Note: the PDK is modified. The flow below ran on IHP SG13G2 with a modified .lib file, in which the cells' delays, pin capacitances and power were randomly rescaled. The results are therefore not those of the original IHP SG13G2. The other PDK files (.lef, .gds, wire RC) are unchanged.

$ cat src/rtl/primal_pkg.sv
// rtl/primal_pkg.sv - shared op/state encodings and GCD guard constant for primal_arith_core
package primal_pkg;

    typedef enum logic [1:0] {
        OP_ADD     = 2'b00,
        OP_MUL     = 2'b01,
        OP_GCD     = 2'b10,
        OP_COPRIME = 2'b11
    } op_e;

    typedef enum logic [2:0] {
        ST_IDLE = 3'd0,
        ST_ADD  = 3'd1,
        ST_MUL  = 3'd2,
        ST_GCD  = 3'd3,
        ST_DONE = 3'd4
    } state_e;

    // Binary GCD gives up after this many steps per operand bit.
    localparam int unsigned GCD_GUARD_MULT = 4;

endpackage

$ cat src/rtl/primal_arith_core_if.sv
// rtl/primal_arith_core_if.sv - request/response handshake bundle for primal_arith_core
interface primal_arith_core_if #(
    parameter int WIDTH = 16
);
    logic             in_valid;
    logic             in_ready;
    logic [1:0]       op;
    logic [WIDTH-1:0] prime_a;
    logic [WIDTH-1:0] prime_b;
    logic             abort;
    logic             out_valid;
    logic             out_ready;
    logic [WIDTH-1:0] result;
    logic [WIDTH-1:0] result_hi;
    logic             constitutional_violation;

    modport master (
        output in_valid, op, prime_a, prime_b, abort, out_ready,
        input  in_ready, out_valid, result, result_hi, constitutional_violation
    );

    modport slave (
        input  in_valid, op, prime_a, prime_b, abort, out_ready,
        output in_ready, out_valid, result, result_hi, constitutional_violation
    );
endinterface

$ cat src/rtl/primal_stein_gcd.sv
// rtl/primal_stein_gcd.sv - iterative binary (Stein) GCD, one step per cycle with step guard
module primal_stein_gcd
    import primal_pkg::*;
#(
    parameter int WIDTH = 16
) (
    input  logic             clk,
    input  logic             rst_n,
    input  logic             start_i,
    input  logic             clear_i,
    input  logic [WIDTH-1:0] a_i,
    input  logic [WIDTH-1:0] b_i,
    output logic             busy_o,
    output logic             done_o,
    output logic [WIDTH-1:0] result_o,
    output logic [WIDTH-1:0] count_o,
    output logic             violation_o
);
    localparam int unsigned     GUARD   = GCD_GUARD_MULT * WIDTH;
    localparam int              CW      = $clog2(GUARD + 1);
    localparam int              KW      = $clog2(WIDTH + 1);
    localparam longint unsigned CNT_MAX = (64'd1 << WIDTH) - 64'd1;

    logic [WIDTH-1:0] a_q, a_d, b_q, b_d;
    logic [KW-1:0]    k_q, k_d;
    logic [CW-1:0]    cnt_q, cnt_d;
    logic             busy_q, busy_d;

    always_comb begin
        a_d         = a_q;
        b_d         = b_q;
        k_d         = k_q;
        cnt_d       = cnt_q;
        busy_d      = busy_q;
        done_o      = 1'b0;
        result_o    = '0;
        violation_o = 1'b0;
        if (clear_i) begin
            busy_d = 1'b0;
        end else if (start_i) begin
            a_d    = a_i;
            b_d    = b_i;
            k_d    = '0;
            cnt_d  = '0;
            busy_d = 1'b1;
        end else if (busy_q) begin
            // Zero operands can only be present on the first cycle: no step ever produces zero.
            if (a_q == '0 && b_q == '0) begin
                done_o      = 1'b1;
                violation_o = 1'b1;
                busy_d      = 1'b0;
            end else if (a_q == '0) begin
                done_o   = 1'b1;
                result_o = b_q;
                busy_d   = 1'b0;
            end else if (b_q == '0) begin
                done_o   = 1'b1;
                result_o = a_q;
                busy_d   = 1'b0;
            end else if (a_q == b_q) begin
                done_o   = 1'b1;
                result_o = a_q << k_q;
                busy_d   = 1'b0;
            end else if (32'(cnt_q) == GUARD) begin
                done_o      = 1'b1;
                violation_o = 1'b1;
                busy_d      = 1'b0;
            end else begin
                cnt_d = cnt_q + 1'b1;
                if (!a_q[0] && !b_q[0]) begin
                    a_d = a_q >> 1;
                    b_d = b_q >> 1;
                    k_d = k_q + 1'b1;
                end else if (!a_q[0]) begin
                    a_d = a_q >> 1;
                end else if (!b_q[0]) begin
                    b_d = b_q >> 1;
                end else if (a_q > b_q) begin
                    a_d = a_q - b_q;
                end else begin
                    b_d = b_q - a_q;
                end
            end
        end
    end

    always_ff @(posedge clk or negedge rst_n) begin
        if (!rst_n) begin
            a_q    <= '0;
            b_q    <= '0;
            k_q    <= '0;
            cnt_q  <= '0;
            busy_q <= 1'b0;
        end else begin
            a_q    <= a_d;
            b_q    <= b_d;
            k_q    <= k_d;
            cnt_q  <= cnt_d;
            busy_q <= busy_d;
        end
    end

    assign busy_o  = busy_q;
    assign count_o = (64'(cnt_q) > CNT_MAX) ? {WIDTH{1'b1}} : WIDTH'(cnt_q);

endmodule

$ cat src/rtl/primal_arith_core.sv
// rtl/primal_arith_core.sv - handshake arithmetic core: ADD, shift-add MUL, GCD and COPRIME
module primal_arith_core
    import primal_pkg::*;
#(
    parameter int WIDTH  = 16,
    parameter bit MUL_EN = 1'b1
) (
    input logic                clk,
    input logic                rst_n,
    primal_arith_core_if.slave bus
);
    localparam int CNTW = $clog2(WIDTH);

    state_e             state_q, state_d;
    op_e                op_q, op_d;
    logic [WIDTH-1:0]   a_q, a_d, b_q, b_d;
    logic [2*WIDTH:0]   prod_q, prod_d;
    logic [CNTW-1:0]    bit_cnt_q, bit_cnt_d;
    logic [WIDTH-1:0]   result_q, result_d;
    logic [WIDTH-1:0]   result_hi_q, result_hi_d;
    logic               viol_q, viol_d;

    logic [WIDTH:0]     add_sum;
    logic [WIDTH:0]     mul_hi_sum;
    logic [2*WIDTH:0]   prod_next;
    logic               mul_last;

    logic               gcd_start, gcd_clear, gcd_busy, gcd_done, gcd_viol, gcd_is_one;
    logic [WIDTH-1:0]   gcd_result, gcd_count;

    assign add_sum    = {1'b0, a_q} + {1'b0, b_q};
    // Upper half carries one spare bit so the partial sum never overflows before the shift.
    assign mul_hi_sum = prod_q[2*WIDTH:WIDTH] + (prod_q[0] ? {1'b0, a_q} : '0);
    assign prod_next  = {mul_hi_sum, prod_q[WIDTH-1:0]} >> 1;
    assign mul_last   = (bit_cnt_q == CNTW'(WIDTH - 1));

    assign gcd_start  = (state_q == ST_IDLE) && bus.in_valid && bus.op[1];
    assign gcd_clear  = (state_q == ST_GCD) && bus.abort;
    assign gcd_is_one = (gcd_result == WIDTH'(1)) && !gcd_viol;

    primal_stein_gcd #(.WIDTH(WIDTH)) u_gcd (
        .clk        (clk),
        .rst_n      (rst_n),
        .start_i    (gcd_start),
        .clear_i    (gcd_clear),
        .a_i        (bus.prime_a),
        .b_i        (bus.prime_b),
        .busy_o     (gcd_busy),
        .done_o     (gcd_done),
        .result_o   (gcd_result),
        .count_o    (gcd_count),
        .violation_o(gcd_viol)
    );

    always_comb begin
        state_d = state_q;
        case (state_q)
            ST_IDLE: begin
                if (bus.in_valid) begin
                    case (op_e'(bus.op))
                        OP_ADD:  state_d = ST_ADD;
                        OP_MUL:  state_d = MUL_EN ? ST_MUL : ST_ADD;
                        default: state_d = ST_GCD;
                    endcase
                end
            end
            ST_ADD:  state_d = bus.abort ? ST_IDLE : ST_DONE;
            ST_MUL: begin
                if (bus.abort)     state_d = ST_IDLE;
                else if (mul_last) state_d = ST_DONE;
            end
            ST_GCD: begin
                if (bus.abort)                 state_d = ST_IDLE;
                else if (gcd_busy && gcd_done) state_d = ST_DONE;
            end
            ST_DONE: if (bus.out_ready) state_d = ST_IDLE;
            default: state_d = ST_IDLE;
        endcase
    end

    always_comb begin
        op_d        = op_q;
        a_d         = a_q;
        b_d         = b_q;
        prod_d      = prod_q;
        bit_cnt_d   = bit_cnt_q;
        result_d    = result_q;
        result_hi_d = result_hi_q;
        viol_d      = viol_q;
        case (state_q)
            ST_IDLE: begin
                if (bus.in_valid) begin
                    op_d      = op_e'(bus.op);
                    a_d       = bus.prime_a;
                    b_d       = bus.prime_b;
                    prod_d    = {{(WIDTH + 1){1'b0}}, bus.prime_b};
                    bit_cnt_d = '0;
                end
            end
            ST_ADD: begin
                if (!bus.abort) begin
                    result_d    = add_sum[WIDTH-1:0];
                    result_hi_d = {{(WIDTH - 1){1'b0}}, add_sum[WIDTH]};
                    // Only reachable with op MUL when the multiplier is not built.
                    viol_d      = (op_q == OP_MUL);
                end
            end
            ST_MUL: begin
                if (!bus.abort) begin
                    prod_d    = prod_next;
                    bit_cnt_d = bit_cnt_q + 1'b1;
                    if (mul_last) begin
                        result_d    = prod_next[WIDTH-1:0];
                        result_hi_d = prod_next[2*WIDTH-1:WIDTH];
                        viol_d      = 1'b0;
                    end
                end
            end
            ST_GCD: begin
                if (!bus.abort && gcd_busy && gcd_done) begin
                    result_d    = (op_q == OP_COPRIME) ? {{(WIDTH - 1){1'b0}}, gcd_is_one}
                                                       : gcd_result;
                    result_hi_d = gcd_count;
                    viol_d      = gcd_viol;
                end
            end
            default: ;
        endcase
    end

    always_ff @(posedge clk or negedge rst_n) begin
        if (!rst_n) begin
            state_q     <= ST_IDLE;
            op_q        <= OP_ADD;
            a_q         <= '0;
            b_q         <= '0;
            prod_q      <= '0;
            bit_cnt_q   <= '0;
            result_q    <= '0;
            result_hi_q <= '0;
            viol_q      <= 1'b0;
        end else begin
            state_q     <= state_d;
            op_q        <= op_d;
            a_q         <= a_d;
            b_q         <= b_d;
            prod_q      <= prod_d;
            bit_cnt_q   <= bit_cnt_d;
            result_q    <= result_d;
            result_hi_q <= result_hi_d;
            viol_q      <= viol_d;
        end
    end

    assign bus.in_ready                 = (state_q == ST_IDLE);
    assign bus.out_valid                = (state_q == ST_DONE);
    assign bus.result                   = result_q;
    assign bus.result_hi                = result_hi_q;
    assign bus.constitutional_violation = viol_q;

endmodule

$ cat src/flat_wrapper.sv
// flat-port wrapper written by rule: the top's interface ports become plain ports
module primal_arith_core_flat import primal_pkg::*;
#(
    parameter int WIDTH  = 16,
    parameter bit MUL_EN = 1'b1
)
  (clk, rst_n, bus_in_valid, bus_op, bus_prime_a, bus_prime_b, bus_abort, bus_out_ready, bus_in_ready, bus_out_valid, bus_result, bus_result_hi, bus_constitutional_violation);
  primal_arith_core_if #(.WIDTH(WIDTH)) bus_i ();
  input logic clk;
  input logic rst_n;
  input wire logic [$bits(bus_i.in_valid)-1:0] bus_in_valid;
  input wire logic [$bits(bus_i.op)-1:0] bus_op;
  input wire logic [$bits(bus_i.prime_a)-1:0] bus_prime_a;
  input wire logic [$bits(bus_i.prime_b)-1:0] bus_prime_b;
  input wire logic [$bits(bus_i.abort)-1:0] bus_abort;
  input wire logic [$bits(bus_i.out_ready)-1:0] bus_out_ready;
  output wire logic [$bits(bus_i.in_ready)-1:0] bus_in_ready;
  output wire logic [$bits(bus_i.out_valid)-1:0] bus_out_valid;
  output wire logic [$bits(bus_i.result)-1:0] bus_result;
  output wire logic [$bits(bus_i.result_hi)-1:0] bus_result_hi;
  output wire logic [$bits(bus_i.constitutional_violation)-1:0] bus_constitutional_violation;
  assign bus_i.in_valid = bus_in_valid;
  assign bus_i.op = bus_op;
  assign bus_i.prime_a = bus_prime_a;
  assign bus_i.prime_b = bus_prime_b;
  assign bus_i.abort = bus_abort;
  assign bus_i.out_ready = bus_out_ready;
  assign bus_in_ready = bus_i.in_ready;
  assign bus_out_valid = bus_i.out_valid;
  assign bus_result = bus_i.result;
  assign bus_result_hi = bus_i.result_hi;
  assign bus_constitutional_violation = bus_i.constitutional_violation;
  primal_arith_core #(.WIDTH(WIDTH), .MUL_EN(MUL_EN)) u_core (.clk(clk), .rst_n(rst_n), .bus(bus_i));
endmodule
$ cat config.mk
export PLATFORM = ihp-sg13g2
export DESIGN_NAME = primal_arith_core_flat
export DESIGN_NICKNAME = d
export VERILOG_FILES = /design/src/rtl/primal_pkg.sv /design/src/rtl/primal_arith_core_if.sv /design/src/rtl/primal_stein_gcd.sv /design/src/rtl/primal_arith_core.sv /design/src/flat_wrapper.sv
export SDC_FILE = /design/constraint.sdc
export NUM_CORES = 1
export LEC_CHECK = 0
export ABC_AREA = 1
export ABC_CLOCK_PERIOD_IN_PS = 2290
export BUFFER_PORTS_ARGS = -buffer_cell sg13g2_buf_2
export CORE_MARGIN = 20
export CORE_UTILIZATION = 40
export CTS_BUF_LIST = sg13g2_buf_2
export DETAILED_ROUTE_END_ITERATION = 10
export LIB_FILES = /design/modified/sg13g2_stdcell_typ_1p20V_25C.lib
export PLACE_DENSITY = 0.56
export SLEW_MARGIN = 40
export SYNTH_ARGS = -nofsm -noshare
export SYNTH_HDL_FRONTEND = slang
export SYNTH_SLANG_ARGS = --single-unit
$ cat constraint.sdc
create_clock -name clk -period 2.29 [get_ports clk]
set_input_delay 0.229 -clock clk [delete_from_list [all_inputs] [get_ports clk]]
set_output_delay 0.229 -clock clk [all_outputs]
set_load 0.05 [all_outputs]
$ cat ihp-sg13g2_excerpts/config.mk
# Some lines of ihp-sg13g2/config.mk
# A value set with ?= is a default, which the design's own settings replace.
export DONT_USE_CELLS += \
sg13g2_lgcp_1 \
sg13g2_sighold \
sg13g2_slgcp_1 \
sg13g2_dfrbp_2
export CORE_MARGIN ?= 17.5
export PLACE_DENSITY ?= 0.65
export MIN_ROUTING_LAYER    ?= Metal2
export MAX_ROUTING_LAYER    ?= Metal5
$ cat ihp-sg13g2_excerpts/tech.lef
# Some lines of ihp-sg13g2/lef/sg13g2_tech.lef
LAYER Metal1
  TYPE ROUTING ;
  DIRECTION HORIZONTAL ;
  PITCH 0.42 ;
  WIDTH 0.16 ;
END Metal1
LAYER Metal2
  TYPE ROUTING ;
  DIRECTION VERTICAL ;
  PITCH 0.48 ;
  WIDTH 0.20 ;
END Metal2
LAYER Metal3
  TYPE ROUTING ;
  DIRECTION HORIZONTAL ;
  PITCH 0.42 ;
  WIDTH 0.20 ;
END Metal3
LAYER Metal4
  TYPE ROUTING ;
  DIRECTION VERTICAL ;
  PITCH 0.48 ;
  WIDTH 0.20 ;
END Metal4
LAYER Metal5
  TYPE ROUTING ;
  DIRECTION HORIZONTAL ;
  PITCH 0.42 ;
  WIDTH 0.20 ;
END Metal5
# Some lines of ihp-sg13g2/lef/sg13g2_stdcell.lef
SITE CoreSite
  CLASS CORE ;
  SIZE 0.48 BY 3.78 ;
END CoreSite
$ cat ihp-sg13g2_excerpts/setRC.tcl
# Some lines of ihp-sg13g2/setRC.tcl
# kohm/um and pF/um, for estimates until the routed wires are extracted.
set_layer_rc -layer Metal2 -resistance 2.53519E-03 -capacitance 1.69121E-04
set_layer_rc -layer Metal3 -resistance 1.54329E-03 -capacitance 1.82832E-04
set_layer_rc -layer Metal4 -resistance 6.31424E-04 -capacitance 1.66454E-04
set_layer_rc -layer Metal5 -resistance 6.84051E-04 -capacitance 8.57431E-05
set_wire_rc -signal -resistance 2.07259E-03 -capacitance 1.73072E-04
set_wire_rc -clock -resistance 2.48603E-03 -capacitance 1.44812E-04
$ cat ihp-sg13g2_excerpts/modified/cells.lib
/* modified .lib: these are not the original PDK's values */
/* Excerpt of the modified library that the flow read. It holds, for a selection of cell families,
   the type with the most total area after synthesis of run 1. It also covers part of the worst
   setup path after synthesis of run 1. Some of that path's arcs have their delay table, with only
   the index points near the path's slews and loads. The other tables are samples, cut to their
   first index points. Other cells, attributes and tables are omitted. */
/* /design/modified/sg13g2_stdcell_typ_1p20V_25C.lib (modified) */
library (sg13g2_stdcell_typ_1p20V_25C) {
  delay_model : table_lookup;
  capacitive_load_unit (1,pf);
  leakage_power_unit : "1pW";
  time_unit : "1ns";
  voltage_unit : "1V";
  nom_voltage : 1.2;
  power_lut_template (POWER_7x7ds1) {
    variable_1 : input_transition_time;
    variable_2 : total_output_net_capacitance;
  }
  lu_table_template (TIMING_DELAY_7x7ds1) {
    variable_1 : input_net_transition;
    variable_2 : total_output_net_capacitance;
  }
  power_lut_template (passive_POWER_7x1ds1) {
    variable_1 : input_transition_time;
  }
  cell (sg13g2_a21oi_1) {
    area : 9.072;
    cell_leakage_power : 113.332;
    pin (Y) {
      direction : "output";
      function : "!((A1*A2)+B1)";
    }
    pin (A1) {
      direction : "input";
      capacitance : 0.00364684;
    }
    pin (A2) {
      direction : "input";
      capacitance : 0.00368988;
    }
    pin (B1) {
      direction : "input";
      capacitance : 0.00348273;
    }
  }
  cell (sg13g2_a21oi_2) {
    area : 14.5152;
    pin (Y) {
      direction : "output";
      function : "!((A1*A2)+B1)";
      timing () {
        related_pin : "A1";
        timing_sense : negative_unate;
        timing_type : combinational;
        cell_fall (TIMING_DELAY_7x7ds1) {
          index_1 ("0.0966, 0.174, 0.3294");
          index_2 ("0.001, 0.0468");
          values ( \
            "0.0936741, 0.25822", \
            "0.118578, 0.312359", \
            "0.152804, 0.398174" \
          );
        }
      }
    }
    pin (A1) {
      direction : "input";
      capacitance : 0.00703378;
    }
    pin (A2) {
      direction : "input";
      capacitance : 0.00735714;
    }
    pin (B1) {
      direction : "input";
      capacitance : 0.00682453;
    }
  }
  cell (sg13g2_and2_1) {
    area : 9.072;
    cell_leakage_power : 144.491;
    pin (X) {
      direction : "output";
      function : "(A*B)";
      timing () {
        related_pin : "A";
        timing_sense : positive_unate;
        timing_type : combinational;
        cell_rise (TIMING_DELAY_7x7ds1) {
          index_1 ("0.0186, 0.0966");
          index_2 ("0.001, 0.0234");
          values ( \
            "0.0676235, 0.137784", \
            "0.100457, 0.17161" \
          );
        }
      }
    }
    pin (A) {
      direction : "input";
      capacitance : 0.00256799;
    }
    pin (B) {
      direction : "input";
      capacitance : 0.00256148;
    }
  }
  cell (sg13g2_buf_1) {
    area : 7.2576;
    cell_leakage_power : 90.4599;
    pin (X) {
      direction : "output";
      function : "A";
    }
    pin (A) {
      direction : "input";
      capacitance : 0.00323665;
    }
  }
  cell (sg13g2_buf_8) {
    area : 23.5872;
    pin (X) {
      direction : "output";
      function : "A";
      timing () {
        related_pin : "A";
        timing_sense : positive_unate;
        timing_type : combinational;
        cell_rise (TIMING_DELAY_7x7ds1) {
          index_1 ("0.0186, 0.0966, 0.174");
          index_2 ("0.001, 0.1872");
          values ( \
            "0.0525182, 0.120988", \
            "0.0880578, 0.157633", \
            "0.111179, 0.182601" \
          );
        }
      }
    }
    pin (A) {
      direction : "input";
      capacitance : 0.0122491;
    }
  }
  cell (sg13g2_dfrbpq_1) {
    area : 48.9888;
    cell_leakage_power : 408.413;
    pin (Q) {
      direction : "output";
      function : "IQ";
      timing () {
        related_pin : "CLK";
        timing_sense : non_unate;
        timing_type : rising_edge;
        cell_rise (TIMING_DELAY_7x7ds1) {
          index_1 ("0.0186, 0.0966");
          index_2 ("0.001, 0.0234, 0.039");
          values ( \
            "0.164128, 0.232634, 0.278116", \
            "0.203577, 0.272687, 0.318291" \
          );
        }
      }
    }
    pin (CLK) {
      direction : "input";
      capacitance : 0.00368367;
      internal_power () {
        rise_power (passive_POWER_7x1ds1) {
          index_1 ("0.0186, 0.0966");
          values ( \
            "0.0185586, 0.0179096" \
          );
        }
      }
    }
    pin (D) {
      direction : "input";
      capacitance : 0.00188809;
    }
    pin (RESET_B) {
      direction : "input";
      capacitance : 0.00676526;
    }
    ff (IQ,IQN) {
      clear : "RESET_B'";
      clocked_on : "CLK";
      next_state : "D";
    }
  }
  cell (sg13g2_inv_1) {
    area : 5.4432;
    cell_leakage_power : 73.7137;
    pin (Y) {
      direction : "output";
      function : "!(A)";
    }
    pin (A) {
      direction : "input";
      capacitance : 0.00418648;
    }
  }
  cell (sg13g2_inv_4) {
    area : 10.8864;
    pin (Y) {
      direction : "output";
      function : "!(A)";
      timing () {
        related_pin : "A";
        timing_sense : negative_unate;
        timing_type : combinational;
        cell_fall (TIMING_DELAY_7x7ds1) {
          index_1 ("0.0186, 0.0966");
          index_2 ("0.001, 0.0936, 0.156");
          values ( \
            "0.0152887, 0.0677874, 0.100526", \
            "0.0300615, 0.110616, 0.146232" \
          );
        }
      }
    }
    pin (A) {
      direction : "input";
      capacitance : 0.0163828;
    }
  }
  cell (sg13g2_mux2_1) {
    area : 18.144;
    cell_leakage_power : 201.998;
    pin (X) {
      direction : "output";
      function : "(!S*A0)+(S*A1)";
      timing () {
        related_pin : "A0";
        timing_sense : positive_unate;
        timing_type : combinational;
        cell_rise (TIMING_DELAY_7x7ds1) {
          index_1 ("0.0186, 0.0966");
          index_2 ("0.001, 0.0234");
          values ( \
            "0.0948702, 0.179673", \
            "0.137516, 0.222718" \
          );
        }
      }
    }
    pin (A0) {
      direction : "input";
      capacitance : 0.00325324;
    }
    pin (A1) {
      direction : "input";
      capacitance : 0.00337499;
    }
    pin (S) {
      direction : "input";
      capacitance : 0.00590886;
    }
  }
  cell (sg13g2_nand2_1) {
    area : 7.2576;
    cell_leakage_power : 54.4346;
    pin (Y) {
      direction : "output";
      function : "!(A*B)";
      internal_power () {
        related_pin : "B";
        rise_power (POWER_7x7ds1) {
          index_1 ("0.0186, 0.0966");
          index_2 ("0.001, 0.0234, 0.039");
          values ( \
            "0.00337594, 0.00363128, 0.00358857", \
            "0.00311193, 0.00339569, 0.00340468" \
          );
        }
      }
    }
    pin (A) {
      direction : "input";
      capacitance : 0.00288593;
    }
    pin (B) {
      direction : "input";
      capacitance : 0.00297812;
    }
  }
  cell (sg13g2_nand2_2) {
    area : 10.8864;
    pin (Y) {
      direction : "output";
      function : "!(A*B)";
      timing () {
        related_pin : "A";
        timing_sense : negative_unate;
        timing_type : combinational;
        cell_fall (TIMING_DELAY_7x7ds1) {
          index_1 ("0.0186, 0.0966, 0.174, 0.3294");
          index_2 ("0.001, 0.0468, 0.078");
          values ( \
            "0.0297021, 0.137481, 0.208634", \
            "0.0520707, 0.181777, 0.253794", \
            "0.0646916, 0.220252, 0.296687", \
            "0.081679, 0.280786, 0.37014" \
          );
        }
      }
    }
    pin (A) {
      direction : "input";
      capacitance : 0.00559162;
    }
    pin (B) {
      direction : "input";
      capacitance : 0.00571313;
    }
  }
  cell (sg13g2_nor2_1) {
    area : 7.2576;
    cell_leakage_power : 58.8757;
    pin (Y) {
      direction : "output";
      function : "!(A+B)";
      internal_power () {
        related_pin : "B";
        rise_power (POWER_7x7ds1) {
          index_1 ("0.0186, 0.0966, 0.174");
          index_2 ("0.001, 0.0234, 0.039");
          values ( \
            "0.00208262, 0.00247215, 0.00247449", \
            "0.00200484, 0.002236, 0.00226911", \
            "0.00214851, 0.00221537, 0.00223312" \
          );
        }
      }
    }
    pin (A) {
      direction : "input";
      capacitance : 0.00413532;
    }
    pin (B) {
      direction : "input";
      capacitance : 0.00396992;
    }
  }
  cell (sg13g2_nor2_2) {
    area : 10.8864;
    pin (Y) {
      direction : "output";
      function : "!(A+B)";
      timing () {
        related_pin : "B";
        timing_sense : negative_unate;
        timing_type : combinational;
        cell_rise (TIMING_DELAY_7x7ds1) {
          index_1 ("0.0186, 0.0966, 0.174, 0.3294");
          index_2 ("0.001, 0.0234, 0.039");
          values ( \
            "0.0276442, 0.0883923, 0.129028", \
            "0.0459106, 0.118585, 0.160133", \
            "0.0553099, 0.143836, 0.189058", \
            "0.0683452, 0.182447, 0.237351" \
          );
        }
      }
    }
    pin (A) {
      direction : "input";
      capacitance : 0.00789252;
    }
    pin (B) {
      direction : "input";
      capacitance : 0.00762188;
    }
  }
  cell (sg13g2_o21ai_1) {
    area : 9.072;
    cell_leakage_power : 86.1152;
    pin (Y) {
      direction : "output";
      function : "!((A1+A2)*B1)";
      timing () {
        related_pin : "A2";
        timing_sense : negative_unate;
        timing_type : combinational;
        cell_rise (TIMING_DELAY_7x7ds1) {
          index_1 ("0.0186, 0.0966, 0.174, 0.3294");
          index_2 ("0.001, 0.0234");
          values ( \
            "0.0947438, 0.35051", \
            "0.142394, 0.408227", \
            "0.175838, 0.464608", \
            "0.224088, 0.569417" \
          );
        }
      }
    }
    pin (A1) {
      direction : "input";
      capacitance : 0.00350641;
    }
    pin (A2) {
      direction : "input";
      capacitance : 0.00347422;
    }
    pin (B1) {
      direction : "input";
      capacitance : 0.00333802;
    }
  }
  cell (sg13g2_or2_1) {
    area : 9.072;
    cell_leakage_power : 72.3838;
    pin (X) {
      direction : "output";
      function : "(A+B)";
      timing () {
        related_pin : "A";
        timing_sense : positive_unate;
        timing_type : combinational;
        cell_rise (TIMING_DELAY_7x7ds1) {
          index_1 ("0.0186, 0.0966");
          index_2 ("0.001, 0.0234");
          values ( \
            "0.0620034, 0.134575", \
            "0.102883, 0.176031" \
          );
        }
      }
    }
    pin (A) {
      direction : "input";
      capacitance : 0.00278969;
    }
    pin (B) {
      direction : "input";
      capacitance : 0.00259575;
    }
  }
  cell (sg13g2_xnor2_1) {
    area : 14.5152;
    cell_leakage_power : 204.505;
    pin (Y) {
      direction : "output";
      function : "!(A^B)";
      timing () {
        related_pin : "A";
        timing_sense : non_unate;
        timing_type : combinational;
        cell_rise (TIMING_DELAY_7x7ds1) {
          index_1 ("0.0186, 0.0966");
          index_2 ("0.001, 0.0234, 0.039");
          values ( \
            "0.083226, 0.285215, 0.422811", \
            "0.125365, 0.334432, 0.472585" \
          );
        }
      }
    }
    pin (A) {
      direction : "input";
      capacitance : 0.00702724;
    }
    pin (B) {
      direction : "input";
      capacitance : 0.00636039;
    }
  }
}
(results with the modified .lib)
* Cells and area after synthesis of run 1, for the excerpt's cell types
** Instances and area
- dfrbpq_1 :: count 151, area 7397.3 um^2
- nand2_1 :: count 305, area 2213.6 um^2
- nor2_1 :: count 242, area 1756.3 um^2
- a21oi_1 :: count 131, area 1188.4 um^2
- inv_1 :: count 213, area 1159.4 um^2
- o21ai_1 :: count 94, area 852.8 um^2
- xnor2_1 :: count 32, area 464.5 um^2
- mux2_1 :: count 21, area 381.0 um^2
- buf_1 :: count 46, area 333.8 um^2
- nand2_2 :: count 27, area 293.9 um^2
- buf_8 :: count 6, area 141.5 um^2
- and2_1 :: count 8, area 72.6 um^2
- nor2_2 :: count 5, area 54.4 um^2
- inv_4 :: count 3, area 32.7 um^2
- a21oi_2 :: count 1, area 14.5 um^2
- or2_1 :: count 1, area 9.1 um^2
- other types (20) :: count 305, area 3088.8 um^2
- total :: count 1591, area 19454.7 um^2

* Slew, load and delay along the worst setup path after synthesis of run 1
Ideal clock, no wire load.
** Start of the path
- Kind :: flip-flop to flip-flop
- Clock arrival at the launching flip-flop :: 0.0000 ns
** Arcs
- dfrbpq_1 :: arc CLK to Q, edge in and out rise to rise, input slew 0.0000 ns, output load 0.0248 pF, cell delay 0.2271 ns
- buf_16 :: arc A to X, edge in and out rise to rise, input slew 0.1141 ns, output load 0.0441 pF, cell delay 0.1014 ns
- inv_4 :: arc A to Y, edge in and out rise to fall, input slew 0.0275 ns, output load 0.0055 pF, cell delay 0.0197 ns
- nand2_2 :: arc A to Y, edge in and out fall to rise, input slew 0.0115 ns, output load 0.0176 pF, cell delay 0.0449 ns
- nand2_2 :: arc B to Y, edge in and out rise to fall, input slew 0.0639 ns, output load 0.0204 pF, cell delay 0.0993 ns
- nor2_2 :: arc A to Y, edge in and out fall to rise, input slew 0.0810 ns, output load 0.0106 pF, cell delay 0.0794 ns
- a22oi_1 :: arc B1 to Y, edge in and out rise to fall, input slew 0.0655 ns, output load 0.0096 pF, cell delay 0.1372 ns
- o21ai_1 :: arc A2 to Y, edge in and out fall to rise, input slew 0.1271 ns, output load 0.0163 pF, cell delay 0.3431 ns
- a21oi_2 :: arc A1 to Y, edge in and out rise to fall, input slew 0.3267 ns, output load 0.0138 pF, cell delay 0.2203 ns
- nor2_2 :: arc B to Y, edge in and out fall to rise, input slew 0.1590 ns, output load 0.0079 pF, cell delay 0.0799 ns
- nor2b_2 :: arc A to Y, edge in and out rise to fall, input slew 0.0659 ns, output load 0.0138 pF, cell delay 0.0462 ns
- nor2_2 :: arc B to Y, edge in and out fall to rise, input slew 0.0351 ns, output load 0.0079 pF, cell delay 0.0511 ns
- nor2b_2 :: arc A to Y, edge in and out rise to fall, input slew 0.0483 ns, output load 0.0096 pF, cell delay 0.0355 ns
- o21ai_1 :: arc A2 to Y, edge in and out fall to rise, input slew 0.0299 ns, output load 0.0086 pF, cell delay 0.1889 ns
- nand2_2 :: arc A to Y, edge in and out rise to fall, input slew 0.1990 ns, output load 0.0253 pF, cell delay 0.1538 ns
- nor2_2 :: arc B to Y, edge in and out fall to rise, input slew 0.1216 ns, output load 0.0300 pF, cell delay 0.1449 ns
- buf_8 :: arc A to X, edge in and out rise to rise, input slew 0.1336 ns, output load 0.0524 pF, cell delay 0.1186 ns
- nand3_1 :: arc A to Y, edge in and out rise to fall, input slew 0.0412 ns, output load 0.0028 pF, cell delay 0.0672 ns
- nand2_1 :: arc A to Y, edge in and out fall to rise, input slew 0.0609 ns, output load 0.0057 pF, cell delay 0.0535 ns
- nand2_2 :: arc A to Y, edge in and out rise to fall, input slew 0.0466 ns, output load 0.0055 pF, cell delay 0.0491 ns
- nand2_2 :: arc A to Y, edge in and out fall to rise, input slew 0.0366 ns, output load 0.0019 pF, cell delay 0.0279 ns
** End of the path
- Arrival :: 2.2888 ns
- Required time :: 2.1662 ns
- Slack :: -0.1226 ns

(results with the modified .lib)
==> out/metrics.csv, run 1 <==
stage,metric,value,unit
logic_synthesis,yosysSeqAreaShare,38.0,%
logic_synthesis,synth_nets,1630,
global_route,antenna_found_initial,1,
timing,worst_slack,-192,ps
clocking,htreeDepth,5,
logic_synthesis,ys_ff_latch,151,
routing,dr.pass1.iters,5,
finish,final_common_cell,buf_1,
setup_path,crit_required,2620,ps
setup_path,cp.arrival,2810,ps
floorplan,ios,74,
setup_path,critPathSlowestCell,dfrbpq_2,
global_route,grt_max_degree,17,
floorplan,start_util,41.0,%
logic_synthesis,synth_area_per_cell,12.2,um2
logic_synthesis,syn-instance-count,1591,
timing,hold_viol,0,
setup_path,startpoint_type,flop,
logic_synthesis,syn_area,0.0195,mm2
setup_path,crit_top_cell,buf_1,
placement,portBuffers,73,
timing,min_period,2480,ps
setup_path,end_kind,flop,
clocking,cts_buffers,49,
finish,seqCellArea,0.00746,mm2
finish,multiInputGateArea,0.0108,mm2
clocking,clock_latency,470,ps
floorplan,fp.dieH,261,um
pwr,p_leak,1.47,uW
global_route,grt_pass1_wl,84.2,mm
clocking,cts_tree,built,
finish,final_util,54.7,%
routing,final_antenna_net_count,0,
pwr,powerDensity,856,mW/mm2
finish,antenna_cells,0,
finish,final_cell_mix,"buf_1 (488), nand2_1 (234), nor2_1 (204), inv_1 (196), buf_2 (169)",
setup_path,slowest_delay,230,ps
clocking,cts_root_buf,buf_2,
logic_synthesis,ys_warn_count,1,
placement,place_hpwl,43.0,mm
finish,finalNetCount,2265,
min_path,hold_path_class,input port to flop,
global_route,globalRouteTotalUtil,10.6,%
setup_path,crit_fanout,4,
finish,fill_cells,2933,
placement,dp.cells,1949,
timing,period_share,108,%
timing,max_freq,403,MHz
clocking,cts_sinks,151,
timing,finClkSkew,33.0,ps
finish,area_growth,33.3,%
timing,drv_fanout,1,
min_path,hold_path_startpoint,bus_prime_b[2],
floorplan,die_area,0.0679,mm2
status,violations,"fanout limit, setup timing",
placement,gp_congestion,0.535,
global_route,gr-total-overflow,0,
clocking,path_clk_slew,80,ps
routing,wl_per_cell,25.3,um
global_route,grt_pass1_vias,12552,
timing,tightest_slew,471,ps
routing,drt-total-wl,56.5,mm
setup_path,r2r-start,u_core.a_q[1]$_DFFE_PN0P_,
pwr,ir_worst_vdd,0.0139,V
job,drv_cap,0,
placement,placed_cell_area,0.0222,mm2
timing,slew_headroom,81.2,%
routing,drcViolationCount,0,
floorplan,core_area,0.0475,mm2
finish,fin_cells,2234,
routing,num_vias,12766,
finish,stdcell_area,0.0259,mm2
floorplan,rows,57,
placement,pre_cts_ws,-223,ps
logic_synthesis,yosysUniqueCellTypes,36,
floorplan,tap_cells,0,
status,outcome,"finished, violations left",
setup_path,startpoint,u_core.a_q[1]$_DFFE_PN0P_,
clocking,cts_max_path_buffers,3,
timing,slew_viol_final,0,
timing,rsz0062_at_grt,yes,
routing,vias_per_cell,5.71,
timing,finalSetupViolations,52,
setup_path,critical_path_class,flop to flop,
floorplan,dieWidth,261,um
routing,drtIter0Drc,849,
finish,drive_above_1_share,20.1,%
-- critical path, delay by kind of cell (launching register included) --
| family | cells | cell delay (ps) |
|---|---|---|
| mux | 1 | 130 |
| flops | 1 | 230 |
| buf+inv | 14 | 1030 |
| compound gates | 3 | 490 |
| simple gates | 7 | 480 |
-- synthesized netlist by cell type --
cell type      instances  area (um2)
or2_1                  1        9.07
a21oi_2                1        14.5
nor2b_2                2        25.4
buf_4                  4        58.1
xnor2_1               32         464
nand2b_1              37         336
nand4_1                7        76.2
buf_1                 46         334
inv_4                  3        32.7
nand3b_1              10         127
and3_1                 5        63.5
a22oi_1               30         325
buf_8                  6         142
nand2_2               27         294
buf_16                 1        45.4
a21o_1                 3        38.1
nor4_2                 1        21.8
nand3_1               67         608
inv_1                213        1160
and4_1                 1        14.5
a21oi_1              131        1190
nor4_1                13         142
nor2b_1               40         363
dfrbpq_1             151        7400
buf_2                 12         109
nor2_1               242        1760
mux2_1                21         381
inv_2                  2        14.5
dlygate4sd2_1          1        14.5
o21ai_1               94         853
nor2_2                 5        54.4
and2_1                 8        72.6
nand2_1              305        2210
xor2_1                 4        58.1
nor3_1                54         490
a221oi_1              11         160
-- power breakdown --
| part | total (uW) | internal (uW) | switching [uW] |
|---|---|---|---|
| combinational | 11500 | 5070 | 6390 |
| sequential | 9340 | 8710 | 628 |
| clock | 1390 | 540 | 849 |
| total | 22200 | 14300 | 7870 |
-- stage by stage --
step	hold slack [ps]	setup TNS, ps	power, uW
6_report	32.9	-2860	22200
5_1_grt	6.50	-13690	23400
4_1_cts	4.42	-34.4	20700
3_5_place_dp	309	-9470	18300
3_3_place_gp	310	-4700	18300
2_1_floorplan	294	-1450	15500
-- area by class of cell --
cell class	instances	area share [%]
Timing Repair Buffer	654	22.6
Multi-Input combinational cell	1152	41.8
Clock buffer	59	2.06
Sequential cell	151	28.8
Inverter	218	4.80
-- logic make-up (layout without fill, tap and decap cells) --
| family | Yosys count | count (layout) | share of synthesized area, % |
|---|---|---|---|
| and+or+nand+nor | 825 | 825 | 34.3 |
| buffers and inverters | 288 | 931 | 9.81 |
| AOI/OAI and AO/OA | 270 | 270 | 13.3 |
| DFF | 151 | 151 | 38.0 |
| muxes | 21 | 21 | 1.96 |
| xor gates and xnor gates | 36 | 36 | 2.69 |
-- routing by layer --
layer | track usage [%] | routed length [um] | part of all wire [%] | vias up
Metal2 | 25.2 | 27600 | 49 | 5839
Metal5 | 0 | 56 | 0.099 | -
Metal3 | 17.6 | 25700 | 45 | 441
Metal4 | 0.348 | 3180 | 5.6 | 6
Metal1 | - | - | - | 6480
-- flip-flops by register name (all words and copies together), names as in the netlist, 3 cells and up --
register and cells:
u_core.u_gcd.a_q 16, u_core.bit_cnt_q 4, u_core.b_q 16, u_core.state_q 3, u_core.prod_q 32, u_core.a_q 16
u_core.u_gcd.k_q 5, u_core.bus.result 16, u_core.u_gcd.b_q 16, u_core.u_gcd.cnt_q 7, u_core.bus.result_hi 16
-- path summary, 6_finish.rpt --
path,slack (ps),depth (start not counted),end
min in group asynchronous,220,2,u_core.u_gcd.k_q[3]$_DFFE_PN0P_
min reg2reg,330,2,u_core.bus.result_hi[12]$_DFFE_PN0P_
max reg2reg,-190,25,u_core.bus.result[4]$_DFFE_PN0P_
max in group asynchronous,1480,4,u_core.u_gcd.a_q[9]$_DFFE_PN0P_
min,30,3,u_core.b_q[2]$_DFFE_PN0P_
max,-190,25,u_core.bus.result[4]$_DFFE_PN0P_
-- repair_timing --
action | in CTS | in global routing
gates resized for setup | 86 | 179
hold buffers | 10 | 14
setup buffers | 156 | 61
hold endpoints to repair | 11 | 14
pin swaps | 30 | 78
endpoints found under the setup margin | 73 | 87
Power figures use the tool's default switching activity.
==> run 2, diff against run 1 <==
--- a/config.mk
+++ b/config.mk
@@ -14,7 +14,9 @@
 export DETAILED_ROUTE_END_ITERATION = 10
 export LIB_FILES = /design/modified/sg13g2_stdcell_typ_1p20V_25C.lib
 export PLACE_DENSITY = 0.56
+export RECOVER_POWER = 50
 export SLEW_MARGIN = 40
 export SYNTH_ARGS = -nofsm -noshare
 export SYNTH_HDL_FRONTEND = slang
+export SYNTH_HIERARCHICAL = 1
 export SYNTH_SLANG_ARGS = --single-unit
(results with the modified .lib)
==> run 2 against run 1 <==
Against the previous run: largest power group unchanged; the run still ends with fanout limit, setup timing unresolved; sequential power increased by 2.4%; via count decreased by 5.1%; synthesized area is 5.5% higher.
==> out/metrics.csv, run 2 <==
stage,metric,value,unit,change
logic_synthesis,yosysSeqAreaShare,36.0,%,-2.0 points
floorplan,die_area,0.0711,mm2,+4.7%
timing,hold_viol,0,,unchanged
finish,largest_reg_flops,32,,unchanged
clocking,path_clk_slew,90,ps,about the same
routing,drcViolationCount,0,,unchanged
job,drv_cap,0,,unchanged
finish,antenna_cells,0,,unchanged
floorplan,rows,59,,+3.5%
pwr,ir_worst_vdd,0.0136,V,-1.6%
timing,worst_slack,-9.34,ps,+183 ps
logic_synthesis,ys_ff_latch,151,,unchanged
logic_synthesis,yosysMostFrequentCell,nand2_1,,
placement,pre_cts_ws,-141,ps,+82.3 ps
global_route,grt_pass1_vias,11892,,-5.3%
pwr,seqPwrFrac,43.9,%,+1.8 points
finish,drive_above_1_share,20.2,%,about the same
global_route,use_metal2,23.3,%,-2.0 points
setup_path,crit_fanout,5,,+1
timing,slew_viol_final,0,,unchanged
logic_synthesis,yosysUniqueCellTypes,39,,+8.3%
floorplan,fp.dieH,267,um,+2.3%
timing,period_share,100,%,-8.0 points
global_route,grt_max_degree,17,,unchanged
clocking,cts_tree,built,,
pwr,p_leak,1.79,uW,+22%
global_route,gr-total-overflow,0,,unchanged
finish,largest-register,u_core/prod_q,,
logic_synthesis,yosys-top-cells-area,"dfrbpq_1 (36%), nand2_1 (13%), nor2_1 (6.7%)",,
clocking,cts_max_path_buffers,3,,unchanged
clocking,htreeDepth,5,,unchanged
setup_path,ff2ff_setup_slack,-9,ps,+180 ps
routing,vias_per_cell,5.94,,+4.0%
finish,stdcell_area,0.0240,mm2,-7.4%
min_path,hold_path_class,input port to flop,,
logic_synthesis,ys_warn_count,5,,+4
placement,placed_cell_area,0.0223,mm2,+0.51%
finish,final_cell_mix,"nand2_1 (339), buf_1 (228), nor2_1 (181), inv_1 (180), buf_2 (149)",,
finish,finalNetCount,2071,,-8.6%
timing,drv_fanout,1,,unchanged
pwr,switchingPower,7810,uW,-0.78%
global_route,grt_util_metal4,0.199,%,-0.15 points
setup_path,end_kind,flop,,
timing,min_period,2300,ps,-183 ps
global_route,grt_pass1_wl,80.5,mm,-4.4%
floorplan,dieWidth,267,um,+2.3%
floorplan,ios,74,,unchanged
timing,slew_headroom,83.7,%,+2.5 points
setup_path,startpoint_type,flop,,
routing,final_antenna_net_count,0,,unchanged
finish,fill_cells,3218,,+9.7%
logic_synthesis,synth_common_cells,"nand2_1 (362), nor2_1 (189), inv_1 (181)",,
floorplan,core_area,0.0504,mm2,+6.2%
clocking,cts_sinks,151,,unchanged
placement,place_hpwl,43.7,mm,+1.7%
routing,num_vias,12115,,-5.1%
setup_path,cp.arrival,2610,ps,-200 ps
status,violations,"fanout limit, setup timing",,
floorplan,start_util,40.7,%,-0.26 points
routing,wl_per_cell,26.5,um,+4.7%
placement,portBuffers,73,,unchanged
routing,drtIter0Drc,631,,-26%
logic_synthesis,synthFlopType,dfrbpq_1,,
global_route,grt-busiest-layer,Metal2,,
logic_synthesis,syn-instance-count,1679,,+5.5%
clocking,cts_buffers,49,,unchanged
timing,tightest_slew,409,ps,-62.0 ps
pwr,power.internal,14000,uW,-2.6%
finish,area_growth,17.0,%,
clocking,clock_latency,460,ps,about the same
logic_synthesis,synth_area_per_cell,12.2,um2,about the same
logic_synthesis,synth.top_cell.area_share,36.0,%,-2.0 points
logic_synthesis,syn_area,0.0205,mm2,+5.5%
pwr,combPwrFrac,49.7,%,-2.0 points
setup_path,critical_path_class,flop to flop,,
timing,finClkSkew,28.0,ps,-5.02 ps
clocking,cts_root_buf,buf_2,,
global_route,antenna_found_initial,1,,unchanged
logic_synthesis,synth_largest_area_cell,dfrbpq_1,,
placement,gp_congestion,0.535,,about the same
pwr,switching_share,35.9,%,+0.42 points
setup_path,crit_required,2600,ps,-20 ps
finish,final_common_cell,nand2_1,,
floorplan,tap_cells,0,,unchanged
timing,finalSetupViolations,3,,-94%
status,outcome,"finished, violations left",,
routing,drt-total-wl,54.0,mm,-4.5%
pwr,powerDensity,906,mW/mm2,+5.9%
timing,rsz0062_at_grt,yes,,
global_route,grtUsagemetal3,16.1,%,-1.5 points
routing,dr.pass1.iters,5,,unchanged
pwr,p_clk_share,6.4,%,about the same
timing,max_freq,435,MHz,+7.9%
global_route,globalRouteTotalUtil,9.71,%,-0.89 points
[run 2: changes by cell type after synthesis, moves of 15 or more]
| cell | before | now |
|---|---|---|
| inv_1 | 213 | 181 |
| inv_2 | 2 | 17 |
| nand2_1 | 305 | 362 |
| nand2_2 | 27 | 93 |
| nor2_1 | 242 | 189 |
| nor3_1 | 54 | 35 |
[run 2: critical path: stages (launching register included)]
cell and delay [ps]:
dfrbpq_2 260, buf_1 110, nor2_1 60, a21oi_1 80
inv_1 90, nor2_1 50, a21oi_2 100, nand2_1 80
o21ai_1 150, nor2_1 70, o21ai_1 250, a21oi_2 190
nor4_2 160, nand2_2 90, o21ai_1 170, nand2_1 120
a22oi_1 130
[run 2: cell families after synthesis]
kind of cell / count (synthesis) / synth area share [%]
compound gates: 300 / 14.0
buf+inv: 274 / 9.17
xor+xnor: 30 / 2.12
mux: 23 / 2.03
simple gates: 900 / 36.6
other cells: 1 / 0.0353
flops: 151 / 36.0
[run 2: power groups by stage]
stage | Clock [uW] | Sequential [uW] | Combinational [uW]
floorplan | 0 | 9860 | 7410
global placement | 0 | 9600 | 10200
detailed placement | 0 | 9600 | 10200
CTS | 1400 | 9500 | 10300
global route | 1530 | 9660 | 11800
finish | 1390 | 9560 | 10800
[run 2: what timing repair did]
| item | in CTS | in global routing |
|---|---|---|
| endpoints found under the setup margin | 8 | 71 |
| gates resized for setup | 18 | 96 |
| hold buffers | 16 | 11 |
| setup buffers | 4 | 37 |
| pin swaps | 10 | 42 |
| hold endpoints to repair | 17 | 12 |
[run 2: worst paths after layout]
| check | endpoint | start | depth (start not counted) |
|---|---|---|---|
| max in group asynchronous | u_core/b_q[7]$_DFFE_PN0P_ | rst_n | 4 |
| min in group asynchronous | u_core/prod_q[0]$_DFFE_PN0P_ | rst_n | 2 |
| max reg2reg | u_core/bus.result[0]$_DFFE_PN0P_ | u_core/u_gcd/a_q[4]$_DFFE_PN0P_ | 16 |
| min reg2reg | u_core/prod_q[29]$_DFFE_PN0P_ | u_core/prod_q[29]$_DFFE_PN0P_ | 2 |
| min | u_core/b_q[5]$_DFFE_PN0P_ | bus_prime_b[5] | 3 |
| max | u_core/bus.result[0]$_DFFE_PN0P_ | u_core/u_gcd/a_q[4]$_DFFE_PN0P_ | 16 |
[run 2: per-layer routing]
metal   wire (um)  share of wire (%)
Metal2      27100                 50
Metal3      24500                 45
Metal4       2310                4.3
Metal5         23              0.043
[run 2: cell type report]
class                           instances  area [um2]  share of cell area (%)
Tie cell                                9        65.3                   0.272
Inverter                              204        1190                    4.96
Multi-Input combinational cell       1253       11500                    48.1
Timing Repair Buffer                  364        3240                    13.5
Clock buffer                           58         526                    2.19
Sequential cell                       151        7460                    31.0
[run 2: through the flow]
stage / TNS (ps) / power [uW] / std cells / hold WS (ps) / util [%]
floorplan: 0 / 17300 / 1687 / 296 / -
global placement: -196 / 19800 / 1913 / 312 / 44.2
detailed placement: -175 / 19800 / 1913 / 316 / 44.2
CTS: 0 / 21200 / 1991 / 2.36 / 46.0
finish: -23.2 / 21800 / 2039 / 53.0 / 47.6
global route: -2280 / 23000 / 2039 / 0.742 / 47.6
==> run 3, diff against run 2 <==
--- a/config.mk
+++ b/config.mk
@@ -8,12 +8,16 @@
 export ABC_AREA = 1
 export ABC_CLOCK_PERIOD_IN_PS = 2290
 export BUFFER_PORTS_ARGS = -buffer_cell sg13g2_buf_2
+export CELL_PAD_IN_SITES_DETAIL_PLACEMENT = 1
+export CELL_PAD_IN_SITES_GLOBAL_PLACEMENT = 1
 export CORE_MARGIN = 20
 export CORE_UTILIZATION = 40
 export CTS_BUF_LIST = sg13g2_buf_2
 export DETAILED_ROUTE_END_ITERATION = 10
+export GPL_ROUTABILITY_DRIVEN = 0
 export LIB_FILES = /design/modified/sg13g2_stdcell_typ_1p20V_25C.lib
-export PLACE_DENSITY = 0.56
+export MAX_ROUTING_LAYER = Metal4
+export PLACE_DENSITY = 0.71
 export RECOVER_POWER = 50
 export SLEW_MARGIN = 40
 export SYNTH_ARGS = -nofsm -noshare
(results with the modified .lib)
==> run 3 against run 2 <==
Against the previous run: design area increased by 3.4%; register-to-register slack got worse by 200 ps; the flow still finishes with violations (fanout limit, setup timing); final cell count increased by 3.2%; fmax decreased by 8.1%; largest power group unchanged; critical path type unchanged; first-iteration DRC count increased by 5.9%; die area unchanged; largest cell class unchanged; hold slack got worse by 27 ps; highest routed layer is now Metal4.
==> out/metrics.csv, run 3 (same netlist as run 2, synthesis figures left out) <==
stage,metric,value,unit,change
status,outcome,"finished, violations left",,
status,violations,"fanout limit, setup timing",,
floorplan,core_area,0.0504,mm2,unchanged
setup_path,critical_path_class,flop to flop,,
timing,min_period,2500,ps,+202 ps
clocking,cts_tree,built,,
floorplan,ios,74,,unchanged
floorplan,dieWidth,267,um,unchanged
routing,num_vias,12680,,+4.7%
timing,max_freq,400,MHz,-8.1%
floorplan,tap_cells,0,,unchanged
routing,wl_per_cell,29.0,um,+9.5%
setup_path,startpoint,u_core/a_q[1]$_DFFE_PN0P_,,
floorplan,die_area,0.0711,mm2,unchanged
timing,finClkSkew,32.0,ps,+4.03 ps
pwr,p_leak,1.53,uW,-14%
min_path,hold_path_class,input port to flop,,
placement,place_hpwl,47.8,mm,+9.5%
routing,final_antenna_net_count,0,,unchanged
floorplan,rows,59,,unchanged
global_route,grt_pass1_vias,12999,,+9.3%
timing,finalSetupViolations,15,,+12
timing,period_share,109,%,+8.8 points
clocking,cts_buffers,49,,unchanged
setup_path,r2r-start,u_core/a_q[1]$_DFFE_PN0P_,,
routing,drt-total-wl,61.0,mm,+13%
job,drv_cap,0,,unchanged
setup_path,r2r_cells,28,,+12
finish,stdcell_area,0.0248,mm2,+3.4%
setup_path,startpoint_type,flop,,
timing,slew_headroom,84.4,%,+0.68 points
pwr,powerDensity,920,mW/mm2,+1.6%
clocking,path_clk_slew,70,ps,-20 ps
clocking,cts_sinks,151,,unchanged
timing,worst_slack,-212,ps,-202 ps
placement,placed_cell_area,0.0222,mm2,-0.58%
setup_path,timing.rr.end,u_core/bus.result[5]$_DFFE_PN0P_,,
setup_path,end_kind,flop,,
placement,dp.cells,1900,,-0.68%
finish,final_cell_mix,"nand2_1 (335), buf_1 (279), nor2_1 (174), inv_1 (171), buf_2 (160)",,
routing,drtIter0Drc,668,,+5.9%
timing,hold_viol,0,,unchanged
finish,final_common_cell,nand2_1,,
placement,pre_cts_ws,-206,ps,-65.6 ps
finish,antenna_cells,0,,unchanged
setup_path,slowest_delay,250,ps,about the same
pwr,ir_worst_vdd,0.0450,V,+230%
global_route,globalRouteTotalUtil,14.9,%,+5.1 points
clocking,cts_max_path_buffers,3,,unchanged
routing,dr.pass1.iters,5,,unchanged
setup_path,critPathSlowestCell,dfrbpq_2,,
setup_path,crit_cells,28,,+12
placement,portBuffers,73,,unchanged
global_route,antenna_found_initial,0,,-1
routing,drcViolationCount,0,,unchanged
finish,drive_above_1_share,22.4,%,+2.3 points
min_path,hold_path_depth,3,,unchanged
floorplan,start_util,40.7,%,unchanged
setup_path,crit_path_end,u_core/bus.result[5]$_DFFE_PN0P_,,
setup_path,crit_required,2640,ps,+40 ps
finish,largest-register,u_core/prod_q,,
routing,vias_per_cell,6.02,,+1.4%
finish,largest_reg_flops,32,,unchanged
setup_path,ff2ff_setup_slack,-210,ps,-200 ps
setup_path,cp.arrival,2850,ps,+240 ps
timing,drv_fanout,1,,unchanged
clocking,cts_root_buf,buf_2,,
global_route,grt_max_degree,17,,unchanged
finish,fin_cells,2105,,+3.2%
floorplan,fp.dieH,267,um,unchanged
finish,finalNetCount,2137,,+3.2%
setup_path,crit_buf_inv,15,,+13
timing,rsz0062_at_grt,yes,,
clocking,clock_latency,480,ps,+20 ps
timing,slew_viol_final,0,,unchanged
setup_path,crit_fanout,5,,unchanged
clocking,htreeDepth,5,,unchanged
timing,tightest_slew,392,ps,-17.1 ps
setup_path,critPathTopFamily,buffers and inverters,,
finish,area_growth,20.9,%,
timing,fin_tns_setup,-1130,ps,-1100 ps
global_route,gr-total-overflow,0,,unchanged
global_route,grt_pass1_wl,90.0,mm,+12%
setup_path,crit_top_cell,buf_1,,
==> run 3: how the worst min path moves through the flow <==
stage,startpoint,endpoint,slack (ps)
4_1_cts,bus_prime_b[0],u_core/b_q[0]$_DFFE_PN0P_,5
3_5_place_dp,u_core/prod_q[29]$_DFFE_PN0P_,u_core/prod_q[29]$_DFFE_PN0P_,320
2_1_floorplan,u_core/prod_q[31]$_DFFE_PN0P_,u_core/prod_q[31]$_DFFE_PN0P_,300
6_report,bus_prime_b[11],u_core/b_q[11]$_DFFE_PN0P_,30
5_1_grt,bus_prime_b[6],u_core/b_q[6]$_DFFE_PN0P_,-10
3_3_place_gp,u_core/bit_cnt_q[1]$_DFFE_PN0P_,u_core/bit_cnt_q[1]$_DFFE_PN0P_,310
==> run 3: stage by stage <==
stage | hold WS (ps) | util (%) | power, uW
final | 26.0 | 49.2 | 22800
after global routing | -12.4 | 49.2 | 24100
after CTS | 4.54 | 46.9 | 21900
after detailed placement | 315 | 44.0 | 20000
after global placement | 310 | 44.0 | 19800
after floorplan | 296 | - | 17300
==> run 3: repair_timing <==
action | 4_1_cts | 5_1_grt
pin swaps | 34 | 73
resized for setup | 71 | 124
endpoints found under the setup margin | 38 | 64
setup buffers | 51 | 80
hold buffers | 17 | 9
endpoints found under the hold margin | 17 | 9
==> run 3: metal layers <==
metal	GRT usage [%]	wire (um)
Metal2	25.8	31700
Metal5	-	0
Metal4	0.0120	1620
Metal3	17.9	27700
==> run 3: cell type report <==
type	count	area, um2
Tie cell	9	65.3
Multi-Input combinational cell	1253	11700
Clock buffer	58	526
Inverter	204	1220
Timing Repair Buffer	430	3860
Fill cell	3821	25600
Sequential cell	151	7470
==> run 3: worst register-to-register path: cells and delay by family, from the launching register on <==
kind                      cells  stage delay [ps]
buffers and inverters        15             1050
and+or+nand+nor              11              840
DFF                           1              250
xor gates and xnor gates      1              180
AOI/OAI and AO/OA             1               80
==> run 3: power by group <==
group	switching [uW]	internal [uW]
sequential	760	8850
clock	855	531
combinational	6860	4990
total	8480	14400
